### src/rtl/awb_gain_gen_pkg.sv
// Shared ISP definitions: channel codes, unity gain and the AWB gain FSM encoding.
// Also used by the white-balance stage that consumes these gains.
package awb_gain_gen_pkg;

   typedef enum logic [1:0] {
      RED   = 2'd0,
      GREEN = 2'd1,
      BLUE  = 2'd2,
      RSVD  = 2'd3
   } color_e;

   localparam logic [7:0] UNITY_GAIN = 8'h10;
   localparam int         DIV_BITS   = 8;

   typedef enum logic [2:0] {
      ACCUM,
      CHK_R,
      DIV_R,
      CHK_B,
      DIV_B,
      PUBLISH
   } awb_state_e;

   // A zero divisor means "no information" and falls back to unity; otherwise the ratio overflowed.
   function automatic logic [7:0] specialGain(input logic divisorZero);
      return divisorZero ? UNITY_GAIN : 8'hFF;
   endfunction

endpackage

### src/rtl/awb_gain_gen_div8.sv
// Restoring divider producing an 8-bit quotient, one bit per cycle, MSB first.
// The caller guarantees dividend < divisor*256 so the quotient fits in 8 bits.
module awb_div8
   import awb_gain_gen_pkg::*;
#(
   parameter int SUM_W = 28
) (
   input  logic             clk,
   input  logic             rst_n,
   input  logic             start_i,
   input  logic [SUM_W+3:0] dividend_i,
   input  logic [SUM_W-1:0] divisor_i,
   output logic [7:0]       quotient_o,
   output logic             done_o
);

   localparam int RW = SUM_W + 8;

   logic [RW-1:0] rem_q, rem_d;
   logic [RW-1:0] dsh_q, dsh_d;
   logic [7:0]    quot_q, quot_d;
   logic [3:0]    cnt_q, cnt_d;
   logic          fits;

   // The divisor starts aligned to quotient bit 7 and walks right one place per iteration.
   always_comb begin
      rem_d  = rem_q;
      dsh_d  = dsh_q;
      quot_d = quot_q;
      cnt_d  = cnt_q;
      fits   = (rem_q >= dsh_q);
      if (start_i) begin
         rem_d  = {4'b0, dividend_i};
         dsh_d  = {1'b0, divisor_i, 7'b0};
         quot_d = '0;
         cnt_d  = 4'(DIV_BITS);
      end else if (cnt_q != 4'd0) begin
         if (fits) begin
            rem_d = rem_q - dsh_q;
         end
         dsh_d  = dsh_q >> 1;
         quot_d = {quot_q[6:0], fits};
         cnt_d  = cnt_q - 4'd1;
      end
   end

   always_ff @(posedge clk or negedge rst_n) begin
      if (!rst_n) begin
         rem_q  <= '0;
         dsh_q  <= '0;
         quot_q <= '0;
         cnt_q  <= '0;
      end else begin
         rem_q  <= rem_d;
         dsh_q  <= dsh_d;
         quot_q <= quot_d;
         cnt_q  <= cnt_d;
      end
   end

   // High in the cycle whose closing edge produces the final quotient bit.
   assign done_o     = (cnt_q == 4'd1);
   assign quotient_o = quot_q;

endmodule

### src/rtl/awb_gain_gen.sv
// Auto-white-balance gain generator: accumulates per-channel frame sums and
// derives Q4.4 red/blue gains relative to green with a shared serial divider.
module awb_gain_gen
   import awb_gain_gen_pkg::*;
#(
   parameter int SUM_W   = 28,
   parameter int G_SHIFT = 1
) (
   input  logic       clk,
   input  logic       rst_n,
   input  logic       valid_i,
   input  logic [1:0] color_i,
   input  logic [7:0] value_i,
   input  logic       eof_i,
   output logic [7:0] k_r_o,
   output logic [7:0] k_g_o,
   output logic [7:0] k_b_o,
   output logic       valid_gain_o,
   output logic       gain_upd_o,
   output logic       busy_o,
   output logic       stat_drop_o
);

   awb_state_e state_q, state_d;

   logic [SUM_W-1:0] sumR_q, sumG_q, sumB_q;
   logic [SUM_W-1:0] sumR_d, sumG_d, sumB_d;
   logic [SUM_W-1:0] sumRNext, sumGNext, sumBNext;
   logic [SUM_W-1:0] gs_q, rs_q, bs_q;
   logic             eofAcc;

   logic [7:0]       rRes_q, bRes_q, kR_q, kB_q;
   logic             rSpec_q, bSpec_q;
   logic             validGain_q, gainUpd_q, statDrop_q;

   logic             divStart, divDone;
   logic [SUM_W-1:0] chkDivisor;
   logic [7:0]       divQuot;
   logic             chkZero, chkSat;

   function automatic logic [SUM_W-1:0] satAdd(input logic [SUM_W-1:0] a, input logic [7:0] v);
      logic [SUM_W:0] s;
      s = {1'b0, a} + {{(SUM_W-7){1'b0}}, v};
      return s[SUM_W] ? {SUM_W{1'b1}} : s[SUM_W-1:0];
   endfunction

   // Accumulate the current sample first so an eof sample is part of its own frame's snapshot.
   always_comb begin
      eofAcc   = valid_i & eof_i;
      sumRNext = sumR_q;
      sumGNext = sumG_q;
      sumBNext = sumB_q;
      if (valid_i && color_i == RED)   sumRNext = satAdd(sumR_q, value_i);
      if (valid_i && color_i == GREEN) sumGNext = satAdd(sumG_q, value_i);
      if (valid_i && color_i == BLUE)  sumBNext = satAdd(sumB_q, value_i);
      sumR_d = eofAcc ? '0 : sumRNext;
      sumG_d = eofAcc ? '0 : sumGNext;
      sumB_d = eofAcc ? '0 : sumBNext;
   end

   always_comb begin
      state_d  = state_q;
      divStart = 1'b0;
      unique case (state_q)
         ACCUM:   if (eofAcc) state_d = CHK_R;
         CHK_R:   begin divStart = 1'b1; state_d = DIV_R; end
         DIV_R:   if (divDone) state_d = CHK_B;
         CHK_B:   begin divStart = 1'b1; state_d = DIV_B; end
         DIV_B:   if (divDone) state_d = PUBLISH;
         PUBLISH: state_d = ACCUM;
         default: state_d = ACCUM;
      endcase
   end

   // Gs*16 >= divisor*256 means the ratio would not fit in Q4.4.
   always_comb begin
      chkDivisor = (state_q == CHK_B) ? bs_q : rs_q;
      chkZero    = (chkDivisor == '0);
      chkSat     = ({4'b0, gs_q, 4'b0} >= {chkDivisor, 8'b0});
   end

   awb_div8 #(.SUM_W(SUM_W)) u_div (
      .clk        (clk),
      .rst_n      (rst_n),
      .start_i    (divStart),
      .dividend_i ({gs_q, 4'b0}),
      .divisor_i  (chkDivisor),
      .quotient_o (divQuot),
      .done_o     (divDone)
   );

   always_ff @(posedge clk or negedge rst_n) begin
      if (!rst_n) begin
         state_q <= ACCUM;
         sumR_q  <= '0;
         sumG_q  <= '0;
         sumB_q  <= '0;
         gs_q    <= '0;
         rs_q    <= '0;
         bs_q    <= '0;
      end else begin
         state_q <= state_d;
         sumR_q  <= sumR_d;
         sumG_q  <= sumG_d;
         sumB_q  <= sumB_d;
         if (eofAcc && state_q == ACCUM) begin
            gs_q <= sumGNext >> G_SHIFT;
            rs_q <= sumRNext;
            bs_q <= sumBNext;
         end
      end
   end

   // The red quotient is parked during CHK_B so both gains are released together in PUBLISH.
   always_ff @(posedge clk or negedge rst_n) begin
      if (!rst_n) begin
         rRes_q      <= UNITY_GAIN;
         bRes_q      <= UNITY_GAIN;
         rSpec_q     <= 1'b0;
         bSpec_q     <= 1'b0;
         kR_q        <= UNITY_GAIN;
         kB_q        <= UNITY_GAIN;
         validGain_q <= 1'b0;
         gainUpd_q   <= 1'b0;
         statDrop_q  <= 1'b0;
      end else begin
         gainUpd_q  <= 1'b0;
         statDrop_q <= eofAcc && (state_q != ACCUM);
         if (state_q == CHK_R) begin
            rSpec_q <= chkZero | chkSat;
            rRes_q  <= specialGain(chkZero);
         end
         if (state_q == CHK_B) begin
            bSpec_q <= chkZero | chkSat;
            bRes_q  <= specialGain(chkZero);
            if (!rSpec_q) rRes_q <= divQuot;
         end
         if (state_q == PUBLISH) begin
            kR_q        <= rRes_q;
            kB_q        <= bSpec_q ? bRes_q : divQuot;
            validGain_q <= 1'b1;
            gainUpd_q   <= 1'b1;
         end
      end
   end

   assign k_r_o        = kR_q;
   assign k_g_o        = UNITY_GAIN;
   assign k_b_o        = kB_q;
   assign valid_gain_o = validGain_q;
   assign gain_upd_o   = gainUpd_q;
   assign busy_o       = (state_q != ACCUM);
   assign stat_drop_o  = statDrop_q;

endmodule

### config.mk
export PLATFORM = ihp-sg13g2
export DESIGN_NAME = awb_gain_gen
export DESIGN_NICKNAME = d
export VERILOG_FILES = /design/src/rtl/awb_gain_gen_pkg.sv /design/src/rtl/awb_gain_gen_div8.sv /design/src/rtl/awb_gain_gen.sv
export SDC_FILE = /design/constraint.sdc
export NUM_CORES = 1
export LEC_CHECK = 0
export ABC_AREA = 1
export BUFFER_PORTS_ARGS = -buffer_cell sg13g2_buf_2
export CORE_MARGIN = 24
export CORE_UTILIZATION = 44
export DETAILED_ROUTE_END_ITERATION = 7
export SYNTH_ARGS = -nofsm -noshare
export SYNTH_HDL_FRONTEND = slang
export SYNTH_SLANG_ARGS = --single-unit
### constraint.sdc
create_clock -name clk -period 5.1 [get_ports clk]
set_clock_uncertainty 0.15 [all_clocks]
set_input_delay 0 -clock clk [delete_from_list [all_inputs] [get_ports clk]]
set_output_delay 0 -clock clk [all_outputs]
set_load 0.02 [all_outputs]
Yosys cells after proc, flatten, opt, wreduce, memory -nomap -nowiden
Cells that the tools add are included.
{"block": "op_classes", "add_sub_neg": 5, "magnitude_cmp": 2, "eq_ne": 11, "n_mux": 30, "n_bitwise": 2, "n_reduce_logical": 16}
{"cell": "2-to-1 mux 28 bit", "n": 10}
{"cell": "2-to-1 mux 36 bit", "n": 5}
{"cell": "adder 28 x 8 -> 29 bit", "n": 3}
{"cell": "2-to-1 mux 8 bit", "n": 7}
{"cell": "greater-or-equal comparator 31 x 36 -> 1 bit", "n": 1}
{"cell": "greater-or-equal comparator 36 bit", "n": 1}
{"cell": "subtractor 36 bit", "n": 1}
{"cell": "zero test 28 bit", "n": 1}
{"cell": "case mux 3 bit (5 select lines)", "n": 1}
{"cell": "2-to-1 mux 3 bit", "n": 3}
{"cell": "2-to-1 mux 4 bit", "n": 2}
{"cell": "equality test 3 x 2 -> 1 bit (second input constant)", "n": 2}
{"cell": "equality test 3 bit (second input constant)", "n": 2}
{"cell": "!= test 2 bit (second input constant)", "n": 3}
{"cell": "nonzero test 2 bit", "n": 3}
{"cell": "logical AND 1 bit", "n": 5}
{"cell": "equality test 4 x 1 -> 1 bit (second input constant)", "n": 1}
{"cell": "nonzero test 4 bit", "n": 1}
{"cell": "subtractor 4 x 1 -> 4 bit (second input constant)", "n": 1}
{"cell": "equality test 3 x 1 -> 1 bit (second input constant)", "n": 1}
{"cell": "zero test 3 bit", "n": 1}
{"cell": "AND reduction 3 bit", "n": 1}
{"cell": "nonzero test 3 bit", "n": 1}
{"cell": "equality test 2 x 1 -> 1 bit (second input constant)", "n": 1}
{"cell": "7 further kinds", "n": 8}
{"block": "word_totals", "reg_bits": 291, "in_bits": 14, "output_inout_bits": 28, "wordCells": 87}

Longest topological paths before layout
Gate-level depths: netlist (run 1).
{"block": "logic_depth", "word_depth": 7, "ltp_mapped": 37, "ltp_nobuf": 35}

Hierarchy
Synthesis (run 1) repeated with hierarchy kept, for this count alone.
{"block": "unflattened", "hier_cells": 2025, "area_unflattened_um2": 28787.0}
{"mod": "awb_gain_gen", "instances": 1, "cells_each": 1306, "area_each_um2": 19351.9, "seq_area_each_um2": 9797.8}
{"mod": "awb_div8", "instances": 1, "cells_each": 719, "area_each_um2": 9435.0, "seq_area_each_um2": 4066.1}

Worst setup path before layout (run 1)
OpenSTA, ideal clock, no wires.
{"block": "synth_timing", "path_kind": "register -> register", "startpoint": "reg u_div.dsh_q[0]", "endpoint": "reg u_div.rem_q[5]", "setup_time_ps": 119, "t_arrival_ps": 2266, "required_time_ps": 4831, "setup_slack_ps": 2565, "stages_incl_launch_ff": 38, "path_buffers": 3, "period_less_slack_ps": 2535, "path_cell_list": "dfrbpq_1 > inv_2 > nor2_1 > o21ai_1 > nand2_2 > nand2_2 > nand3_1 > nand2_2 > nand3_1 > nand2_2 > nand3_1 > nand2_2 > nand2_2 > nand2_2 > nand2_2 > nand2_2 > nand2_2 > nand2_2 > [2 not listed] > nand2_2 > nand2_2 > nand2_2 > nand2_2 > nand2_1 > nand2_2 > nand2_2 > nand2_2 > nand2_1 > nand2_2 > nand2_2 > nand3_1 > buf_8 > nand2_2 > buf_8 > buf_8 > nand2_1 > nand2_1"}
{"block": "synth_between", "elab_chain_cells": 4, "elab_cells_between_ends": 7, "cone_classes": "1 x add/sub; 1 x order compare; 3 x mux; 2 x reduce/logical"}
{"element": "start, declared", "line": "awb_gain_gen_div8.sv:20", "source": "logic [RW-1:0] dsh_q, dsh_d;"}
{"element": "start signal, assigned", "line": "awb_gain_gen_div8.sv:55", "source": "dsh_q <= dsh_d;"}
{"element": "subtractor 36 bit", "line": "awb_gain_gen_div8.sv:39", "source": "rem_d = rem_q - dsh_q;"}
{"element": "2-to-1 mux 36 bit", "line": "awb_gain_gen_div8.sv:38", "source": "if (fits) begin"}
{"element": "2-to-1 mux 36 bit", "line": "awb_gain_gen_div8.sv:37", "source": "end else if (cnt_q != 4'd0) begin"}
{"element": "2-to-1 mux 36 bit", "line": "awb_gain_gen_div8.sv:32", "source": "if (start_i) begin"}
{"element": "end signal, assigned", "line": "awb_gain_gen_div8.sv:54", "source": "rem_q <= rem_d;"}
{"element": "end, declared", "line": "awb_gain_gen_div8.sv:19", "source": "logic [RW-1:0] rem_q, rem_d;"}
Several ways; a longest one is shown, not always the timed one. The select of a mux whose other input is x is not followed.
A chain may end at the register's enable or synchronous reset.

Worst setup path after layout (run 1)
{"block": "layout_timing", "startpoint": "reg u_div.dsh_q[0]", "endpoint": "reg u_div.rem_q[10]"}
The elaborated chain is that of the path after synthesis.

==> results of run 1 <==
-- power groups by stage --
stage	Clock (mW)	Combinational, mW	Sequential, mW
after global routing	2.06	3.28	4.40
after CTS	1.98	2.90	4.34
final	1.96	2.89	4.33
after detailed placement	0	2.87	4.36
after global placement	0	2.81	4.35
after floorplan	0	2.31	4.25
-- layout make-up --
class,instances,area share (%)
clock buffers,50,6.61
inverters,227,4.00
multi-input cells,1418,40.4
flip-flops and latches,283,44.3
tie cells,8,0.185
repair buffers,180,4.51
-- state kept, by name, summed over array words and instances, names as in the netlist, 3 cells and up --
register          cells
state_q               3
sumG_q               28
k_r_o                 8
bs_q                 28
gs_q                 27
u_div.cnt_q           4
k_b_o                 8
rRes_q                8
sumB_q               28
u_div.rem_q          36
u_div.quotient_o      8
sumR_q               28
rs_q                 28
u_div.dsh_q          35
-- worst max-delay path by stage --
stage / start / end / slack [ns] / cells after the start
2_1_floorplan: u_div.dsh_q[0] / u_div.rem_q[5] / 2.57 / 37
3_3_place_gp: u_div.dsh_q[0] / u_div.rem_q[7] / 1.91 / 37
3_5_place_dp: u_div.dsh_q[0] / u_div.rem_q[13] / 1.81 / 37
4_1_cts: u_div.dsh_q[0] / u_div.rem_q[10] / 1.78 / 37
5_1_grt: state_q[0] / rRes_q[0] / 1.39 / 14
6_report: u_div.dsh_q[0] / u_div.rem_q[10] / 1.79 / 37
-- stage by stage --
| stage | hold slack [ns] | instance area, µm² | setup slack [ns] | instances |
|---|---|---|---|---|
| 2_1_floorplan | -0.0530 | 29100 | 2.57 | 2058 |
| 3_3_place_gp | 0.0894 | 29200 | 1.91 | 2111 |
| 3_5_place_dp | 0.0962 | 29200 | 1.81 | 2111 |
| 4_1_cts | 0.00167 | 31300 | 1.78 | 2166 |
| 5_1_grt | 0.0260 | 31300 | 1.39 | 2166 |
| 6_report | 0.0173 | 31300 | 1.79 | 2166 |
-- placed cells by master (no fill, tap or decap), drive strengths merged, types with 16 or more instances in the layout --
cell type,instances
a22oi,22
xnor2,47
nand2b,55
and2,28
nand4,16
nand3,104
a21oi,188
inv,227
nor2b,27
dfrbpq,283
mux2,20
and3,17
o21ai,153
nand2,408
nor3,23
nor2,257
buf,225
-- logic make-up (layout without fill, tap and decap cells) --
| group | Yosys count | in the layout |
|---|---|---|
| simple gates | 958 | 958 |
| compound gates | 381 | 381 |
| buf+inv | 349 | 457 |
| flops | 283 | 283 |
| xor+xnor | 59 | 59 |
| mux | 20 | 20 |
| other cells | 2 | 8 |
-- per-layer routing --
| layer | vias up | track usage (%) | share of wire, % |
|---|---|---|---|
| Metal5 | - | 0 | 0 |
| Metal2 | 5934 | 17.9 | 53 |
| Metal3 | 214 | 12.1 | 45 |
| Metal4 | 0 | 0.0229 | 1.9 |
| Metal1 | 7011 | - | - |
-- worst register-to-register path: cells and delay by family, from the launching register on --
kind            cells  stage delay [ns]
simple gates       32             2.08
buf+inv             4             0.58
compound gates      1             0.15
flops               1             0.19
-- repair_timing --
action                                 4_1_cts  5_1_grt
hold buffers                                 5        0
setup buffers                                0        0
endpoints found under the hold margin       19        0
setup endpoints to repair                    0        0
==> flow_summary_export.csv, run 1 <==
group,metric,value,unit
sta,report.final.hold_viol_count,0,
clocking,clock_latency,0.31,ns
worst_hold_path,min_to,"sumR_q[0]",
finish,multi_input_area,0.0127,mm²
sta,worst_pin_slew,0.574,ns
sta,clock.fmax,302,MHz
route,via_per_inst,6.08,
clocking,clkSinkCount,283,
sta,final.setup.tns,0,ns
die,die_h,305,µm
global_route,grt_use_total,7.37,%
synthesis,yosysSeqAreaShare,47.8,%
pwr,p_int,6.40,mW
pwr,p_clk_share,21.4,%
clocking,htree_levels,3,
synthesis,yosys.area_share.simple,27.0,%
synthesis,netlist_instances,2052,
die,rows,67,
synthesis,synth-compound-area-share,12.4,%
worst_setup_path,timing.rr.end,"u_div.rem_q[10]",
worst_setup_path,crit_path_frequent_cell,"nand2_2",
place,place_hpwl,41.9,mm
worst_setup_path,r2r_slack,1.79,ns
worst_setup_path,slowest_stage,"nand3_1",
clocking,tritoncts,"built",
worst_hold_path,hold_path.class,"primary input to register",
worst_setup_path,start_kind,"register",
pwr,power.share.sequential,47.1,%
pwr,netSwitchingPower,2.78,mW
route,route.metal3.wl,23.9,mm
global_route,antenna_found_initial,0,
synthesis,ys_top_cells_by_count,"nand2_1, dfrbpq_1, nor2_1",
synthesis,synthMuxAreaShare,1.25,%
clocking,cts_resized,0,
synthesis,synth_comb_area_leader,"simple AND/OR/NAND/NOR gates",
sta,drv_fanout,0,
synthesis,yosys.area.top_type,"dfrbpq_1",
route,drt-initial-drc-count,638,
global_route,grt_max_degree,9,
worst_setup_path,critical-path-top-delay-family,"simple AND/OR/NAND/NOR gates",
global_route,grt_pass1_wl,83.9,mm
global_route,grt_pass1_vias,13200,
route,drtAntennaViolNets,0,
worst_setup_path,worstSetupPathType,"register to register",
route,drt-pass1-iter-count,4,
clocking,path_clk_slew,0.03,ns
synthesis,synth.most_common_cell,"nand2_1",
global_route,gr-total-overflow,0,
die,die_w,305,µm
sta,rsz0062_at_grt,"no",
finish,diodes,0,
place,gp_congestion,0.470,
sta,post-route-period-util,64.8,%
sta,timing.final.crit_period,3.31,ns
synthesis,ys_types,38,
worst_setup_path,worstRegToRegCells,37,
synthesis,synth_seq_cells,283,
die,core_area,0.0650,mm²
pwr,power,9.19,mW
route,vias,13200,
outcome,status,"completed",
pwr,p_per_area,293,mW/mm²
synthesis,syn-cell-area,0.0290,mm²
finish,seq_area,0.0139,mm²
worst_setup_path,cp_max_fo,8,
route,route.metal4.wl,1.03,mm
finish,drive_gt1_share,7.11,%
route,wire_per_inst,24.4,µm
die,boundaryPins,42,
route,drt-metal2-wl,28.0,mm
pwr,leakage,2260,nW
worst_setup_path,cp-end-kind,"register",
die,die-area,0.0929,mm²
synthesis,synth_xor_area_share,2.95,%
die,start_util,44.6,%
worst_setup_path,arrival,3.35,ns
worst_setup_path,cp.required,5.14,ns
clocking,cts_buffers,45,
synthesis,yosysTopAreaCellShare,47.8,%
synthesis,synthTopCellsByArea,"dfrbpq_1, nand2_1, nor2_1, a21oi_1, o21ai_1",
pwr,p_comb_share,31.5,%
sta,slew_violations,0,
synthesis,synth_ff_type,"dfrbpq_1",
worst_setup_path,crit_buf_inv,4,
finish,fill_cells,3834,
worst_hold_path,min_path_cells,5,
finish,final_nets,2177,
finish,syn_to_final_growth,7.92,%
place,io_buffers,33,
worst_setup_path,rr_startpoint,"u_div.dsh_q[0]",
clocking,clockRootBuffer,"buf_8",
worst_setup_path,slowest_delay,0.24,ns
clocking,cts_buffer_depth,3,
worst_hold_path,min_from,"color_i[0]",
die,n_tap_cell,0,
pwr,peakVddDrop,6860,µV
route,drcViolationCount,0,
sta,relSlewSlack,77.1,%
synthesis,synth.avg_cell_area,14.1,µm²
finish,fin_util,48.2,%
route,wirelength,52.9,mm
run,maxCapViolCount,0,
synthesis,ys_warn_count,1,
pwr,netSwitchingFraction,30.3,%
sta,setup_viol,0,
Power figures use the tool's default switching activity.
==> inputs of run 2 (changes only) <==
- ABC_AREA: 1 -> 0
- clock period: 5.1 -> 3.3 ns (I/O delays scaled with it)
==> flow_summary_export.csv, run 2 <==
group,metric,value,unit
outcome,status,"completed",
die,start_util,45.0,%
synthesis,yosysTopAreaCellShare,44.4,%
clocking,htree_levels,3,
finish,final_cell_mix,"dfrbpq_1, nand2_1, o21ai_1",
pwr,leakage,2460,nW
die,rows,69,
worst_setup_path,worstSetupPathType,"register to register",
synthesis,ys_warn_count,1,
worst_hold_path,hold_path.class,"primary input to register",
clocking,cts_resized,0,
synthesis,synth.avg_cell_area,14.8,µm²
finish,layout_commonest_cell,"dfrbpq_1",
synthesis,yosysSeqAreaShare,44.4,%
global_route,grt_pass1_vias,13800,
finish,largest_reg_flops,36,
synthesis,synth.most_common_cell,"dfrbpq_1",
die,die_w,314,µm
sta,worst_pin_slew,0.531,ns
pwr,power,12.9,mW
route,vias,14000,
finish,reg_top3,"u_div.rem_q x36, u_div.dsh_q x35",
synthesis,ys_types,39,
synthesis,synth-compound-area-share,13.6,%
synthesis,synth_seq_cells,283,
clocking,cts_buffers,45,
global_route,grt_use_total,7.72,%
synthesis,synthTopCellsByArea,"dfrbpq_1, o21ai_1, nand2_1, nor2_1, buf_1",
die,n_tap_cell,0,
finish,fin_util,47.3,%
die,core_area,0.0694,mm²
worst_setup_path,r2r_slack,0.42,ns
finish,diodes,0,
synthesis,netlist_instances,2111,
pwr,peakVddDrop,6380,µV
synthesis,yosys.area.top_type,"dfrbpq_1",
worst_setup_path,cp-end-kind,"register",
synthesis,syn-cell-area,0.0312,mm²
worst_setup_path,start_kind,"register",
synthesis,synth_xor_area_share,5.81,%
synthesis,yosys.area_share.simple,24.1,%
worst_setup_path,crit_start,"u_div.dsh_q[0]",
die,boundaryPins,42,
worst_hold_path,min_from,"color_i[0]",
place,io_buffers,33,
sta,clock.fmax,347,MHz
clocking,clockRootBuffer,"buf_8",
synthesis,synth_ff_type,"dfrbpq_1",
synthesis,ys_top_cells_by_count,"dfrbpq_1, nand2_1, o21ai_1",
sta,report.final.hold_viol_count,0,
route,wirelength,59.1,mm
sta,post-route-period-util,87.4,%
global_route,grt_pass1_wl,92.3,mm
route,drtAntennaViolNets,0,
clocking,clock_latency,0.31,ns
synthesis,synthMuxAreaShare,3.55,%
worst_setup_path,cp.required,3.33,ns
run,maxCapViolCount,0,
route,wire_per_inst,27.9,µm
clocking,clkSinkCount,283,
route,drt-initial-drc-count,890,
sta,timing.final.crit_period,2.88,ns
finish,final_nets,2128,
pwr,p_per_area,394,mW/mm²
synthesis,synth_comb_area_leader,"simple AND/OR/NAND/NOR gates",
finish,syn_to_final_growth,5.06,%
finish,top_register,"u_div.rem_q",
place,gp_congestion,0.472,
sta,drv_fanout,0,
sta,rsz0062_at_grt,"no",
clocking,cts_setup_buffers,0,
finish,drive_gt1_share,5.05,%
route,via_per_inst,6.62,
finish,fill_cells,4052,
clocking,cts_buffer_depth,3,
sta,relSlewSlack,78.8,%
global_route,grt_max_degree,9,
route,drt-pass1-iter-count,4,
clocking,path_clk_slew,0.03,ns
global_route,antenna_found_initial,0,
sta,setup_viol,0,
sta,slew_violations,0,
worst_setup_path,arrival,2.92,ns
sta,final.setup.tns,0,ns
route,drcViolationCount,0,
worst_setup_path,cp_max_fo,8,
place,place_hpwl,46.4,mm
clocking,postCtsHoldBufs,12,
die,die-area,0.0988,mm²
die,die_h,314,µm
global_route,gr-total-overflow,0,
worst_setup_path,rr_startpoint,"u_div.dsh_q[0]",
clocking,tritoncts,"built",
==> run 2: changes by cell type in the layout (fill, tap and decap cells not counted), moves of 50 or more <==
| cell | change |
|---|---|
| a21oi_1 | -54 |
| and2_1 | +50 |
| inv_1 | -140 |
| nand2_1 | -131 |
| nand3_1 | -53 |
| nor2_1 | -60 |
| nor3_1 | +51 |
| o21ai_1 | +64 |
==> run 2: worst paths after layout <==
check,endpoint,cells past startpoint
min reg2reg,k_b_o[6],2
min,sumG_q[7],5
max in group asynchronous,u_div.rem_q[31],6
max reg2reg,u_div.rem_q[19],15
min in group asynchronous,sumB_q[27],2
max,u_div.rem_q[19],15
==> run 2: cell type report <==
| type | count | area (µm²) | area share, % |
|---|---|---|---|
| inverter | 80 | 437 | 1.33 |
| timing repair buffer | 206 | 1680 | 5.13 |
| tie | 8 | 58.1 | 0.177 |
| multi-input combinational | 1490 | 14700 | 44.8 |
| clock buffer | 50 | 2070 | 6.32 |
| sequential | 283 | 13900 | 42.3 |
==> run 2: critical path, cell delays in order (launching register included) <==
cell	delay [ns]
dfrbpq_1	0.20
nand2b_1	0.09
a21oi_1	0.16
a22oi_1	0.22
a221oi_1	0.20
nand3_1	0.29
nand3_1	0.11
a221oi_1	0.13
or3_1	0.17
a221oi_1	0.16
buf_1	0.21
buf_2	0.17
buf_1	0.20
nor3_1	0.10
xnor2_1	0.10
o21ai_1	0.09
==> run 2: metal layers <==
layer   routed length [µm]  up-vias  track usage [%]
Metal5                   0        -                0
Metal4                1510        0          0.00863
Metal3               26300      326             12.4
Metal2               31200     6456             19.1
Metal1                   -     7234                -
==> run 2: kinds of logic after synthesis <==
| logic type | after synthesis |
|---|---|
| AND/OR/NAND/NOR | 871 |
| AO/OA/AOI/OAI | 433 |
| other | 2 |
| buffers and inverters | 336 |
| XOR/XNOR | 125 |
| multiplexers | 61 |
| flip-flops | 283 |
==> run 2: report_power, final <==
group	switching, mW	internal [mW]	total (mW)
combinational	2.17	1.53	3.70
sequential	0.479	5.70	6.18
clock	1.05	2.00	3.05
total	3.70	9.23	12.9
==> run 2: through the flow <==
stage | cells | area, µm² | setup slack [ns] | hold WS [ns]
6_report | 2117 | 32800 | 0.415 | 0.0273
5_1_grt | 2117 | 32800 | 0.181 | 0.0291
4_1_cts | 2117 | 32800 | 0.452 | 0.00127
3_5_place_dp | 2055 | 30500 | 0.447 | 0.101
3_3_place_gp | 2055 | 30500 | 0.550 | 0.0949
2_1_floorplan | 2117 | 31300 | 1.07 | -0.0530
==> inputs of run 3 (changes only) <==
- PLACE_DENSITY: default -> 0.63
==> flow_summary_export.csv, run 3 (synthesized netlist as in run 2, its figures left out) <==
group,metric,value,unit
finish,seq_area,0.0139,mm²
worst_hold_path,min_to,"sumG_q[6]",
sta,slew_violations,0,
finish,layout_commonest_cell,"dfrbpq_1",
sta,post-route-period-util,82.9,%
worst_hold_path,min_path_cells,5,
finish,multi_input_area,0.0147,mm²
worst_setup_path,timing.rr.end,"u_div.rem_q[22]",
clocking,tritoncts,"built",
clocking,cts_buffers,45,
place,place_area,0.0305,mm²
die,rows,69,
clocking,clkSinkCount,283,
finish,drive_gt1_share,4.96,%
worst_setup_path,cp-end-kind,"register",
die,boundaryPins,42,
place,dp_cells,2057,
worst_setup_path,cp.required,3.33,ns
clocking,cts_resized,0,
finish,reg_top3,"u_div.rem_q x36, u_div.dsh_q x35",
sta,clock.fmax,365,MHz
global_route,metal4_usage,0.293,%
finish,fill_cells,4061,
worst_hold_path,min_from,"value_i[6]",
sta,rsz0062_at_grt,"no",
global_route,grt_use_total,7.74,%
route,via_per_inst,6.62,
place,io_buffers,33,
sta,drv_fanout,0,
worst_setup_path,arrival,2.77,ns
global_route,grt_pass1_vias,13900,
global_route,gr-total-overflow,0,
die,die-area,0.0988,mm²
finish,fin_util,47.2,%
route,wire_per_inst,27.9,µm
finish,instances_no_fill,2116,
worst_setup_path,start_kind,"register",
clocking,postCtsHoldBufs,9,
clocking,clock_latency,0.31,ns
clocking,path_clk_slew,0.03,ns
finish,syn_to_final_growth,4.92,%
pwr,leakage,2460,nW
clocking,cts_buffer_depth,3,
global_route,grt_pass1_wl,92.2,mm
global_route,top_usage_layer,"Metal2",
global_route,antenna_found_initial,0,
finish,top_register,"u_div.rem_q",
sta,setup_viol,0,
route,drt-initial-drc-count,771,
outcome,status,"completed",
global_route,grt_max_degree,9,
run,maxCapViolCount,0,
clocking,cts_setup_buffers,0,
die,start_util,45.0,%
place,gp_congestion,0.464,
sta,report.final.hold_viol_count,0,
route,drcViolationCount,0,
route,drt-pass1-iter-count,4,
finish,final_nets,2127,
worst_setup_path,worstSetupPathType,"register to register",
route,drtAntennaViolNets,0,
finish,final_cell_mix,"dfrbpq_1, nand2_1, o21ai_1",
worst_setup_path,worstRegToRegCells,14,
die,core_area,0.0694,mm²
route,wirelength,59.0,mm
route,vias,14000,
clocking,clockRootBuffer,"buf_8",
place,place_hpwl,46.4,mm
global_route,use_metal2,18.9,%
sta,worst_pin_slew,0.462,ns
worst_hold_path,hold_path.class,"primary input to register",
die,n_tap_cell,0,
clocking,htree_levels,3,
die,die_w,314,µm
pwr,p_per_area,394,mW/mm²
pwr,peakVddDrop,7210,µV
die,die_h,314,µm
worst_setup_path,r2r_slack,0.56,ns
finish,diodes,0,
global_route,grt_use_metal3,12.4,%
worst_setup_path,rr_startpoint,"u_div.dsh_q[1]",
finish,largest_reg_flops,36,
worst_setup_path,cp_max_fo,8,
finish,finish.instance_area,0.0328,mm²
sta,relSlewSlack,81.6,%
sta,timing.final.crit_period,2.74,ns
sta,final.setup.tns,0,ns
pwr,power,12.9,mW
## run 3: routing by layer
layer / routed length, µm / share of wire, %
Metal4: 1820 / 3.1
Metal3: 26400 / 45
Metal5: 7 / 0.012
Metal2: 30800 / 52
## run 3: critical path: stages (launching register included)
cell and delay, ns:
dfrbpq_1 0.22, nand2b_1 0.08, a21oi_1 0.15, a22oi_1 0.21, a221oi_1 0.20, nand3_1 0.32, nand3_1 0.12, a221oi_1 0.10
or3_1 0.16, a221oi_1 0.16, buf_1 0.21, buf_1 0.22, nor3_1 0.10, xnor2_1 0.11, a21oi_1 0.09
## run 3: how the worst max path moves through the flow
stage,startpoint,to,cells after the start
final,u_div.dsh_q[1],u_div.rem_q[22],14
after global routing,u_div.dsh_q[1],u_div.rem_q[22],14
after CTS,u_div.dsh_q[1],u_div.rem_q[14],14
after detailed placement,u_div.rem_q[0],u_div.rem_q[22],14
after global placement,u_div.dsh_q[30],u_div.rem_q[19],14
after floorplan,u_div.dsh_q[8],u_div.rem_q[32],19
## run 3: final cells by class
type | instances | share of cell area [%]
clock buffer | 50 | 6.33
inverter | 80 | 1.33
multi-input combinational | 1490 | 44.8
sequential | 283 | 42.3
tie | 8 | 0.177
timing repair buffer | 205 | 5.00
## run 3: power by group
group	internal, mW	switching (mW)
clock	2.00	1.03
sequential	5.70	0.478
combinational	1.53	2.16
total	9.23	3.67
## run 3: stage by stage
step	hold WS (ns)	setup slack (ns)
final	0.0366	0.563
after global routing	0.0331	0.263
after CTS	0.00531	0.559
after detailed placement	0.0941	0.574
after global placement	0.0965	0.634
after floorplan	-0.0530	1.07
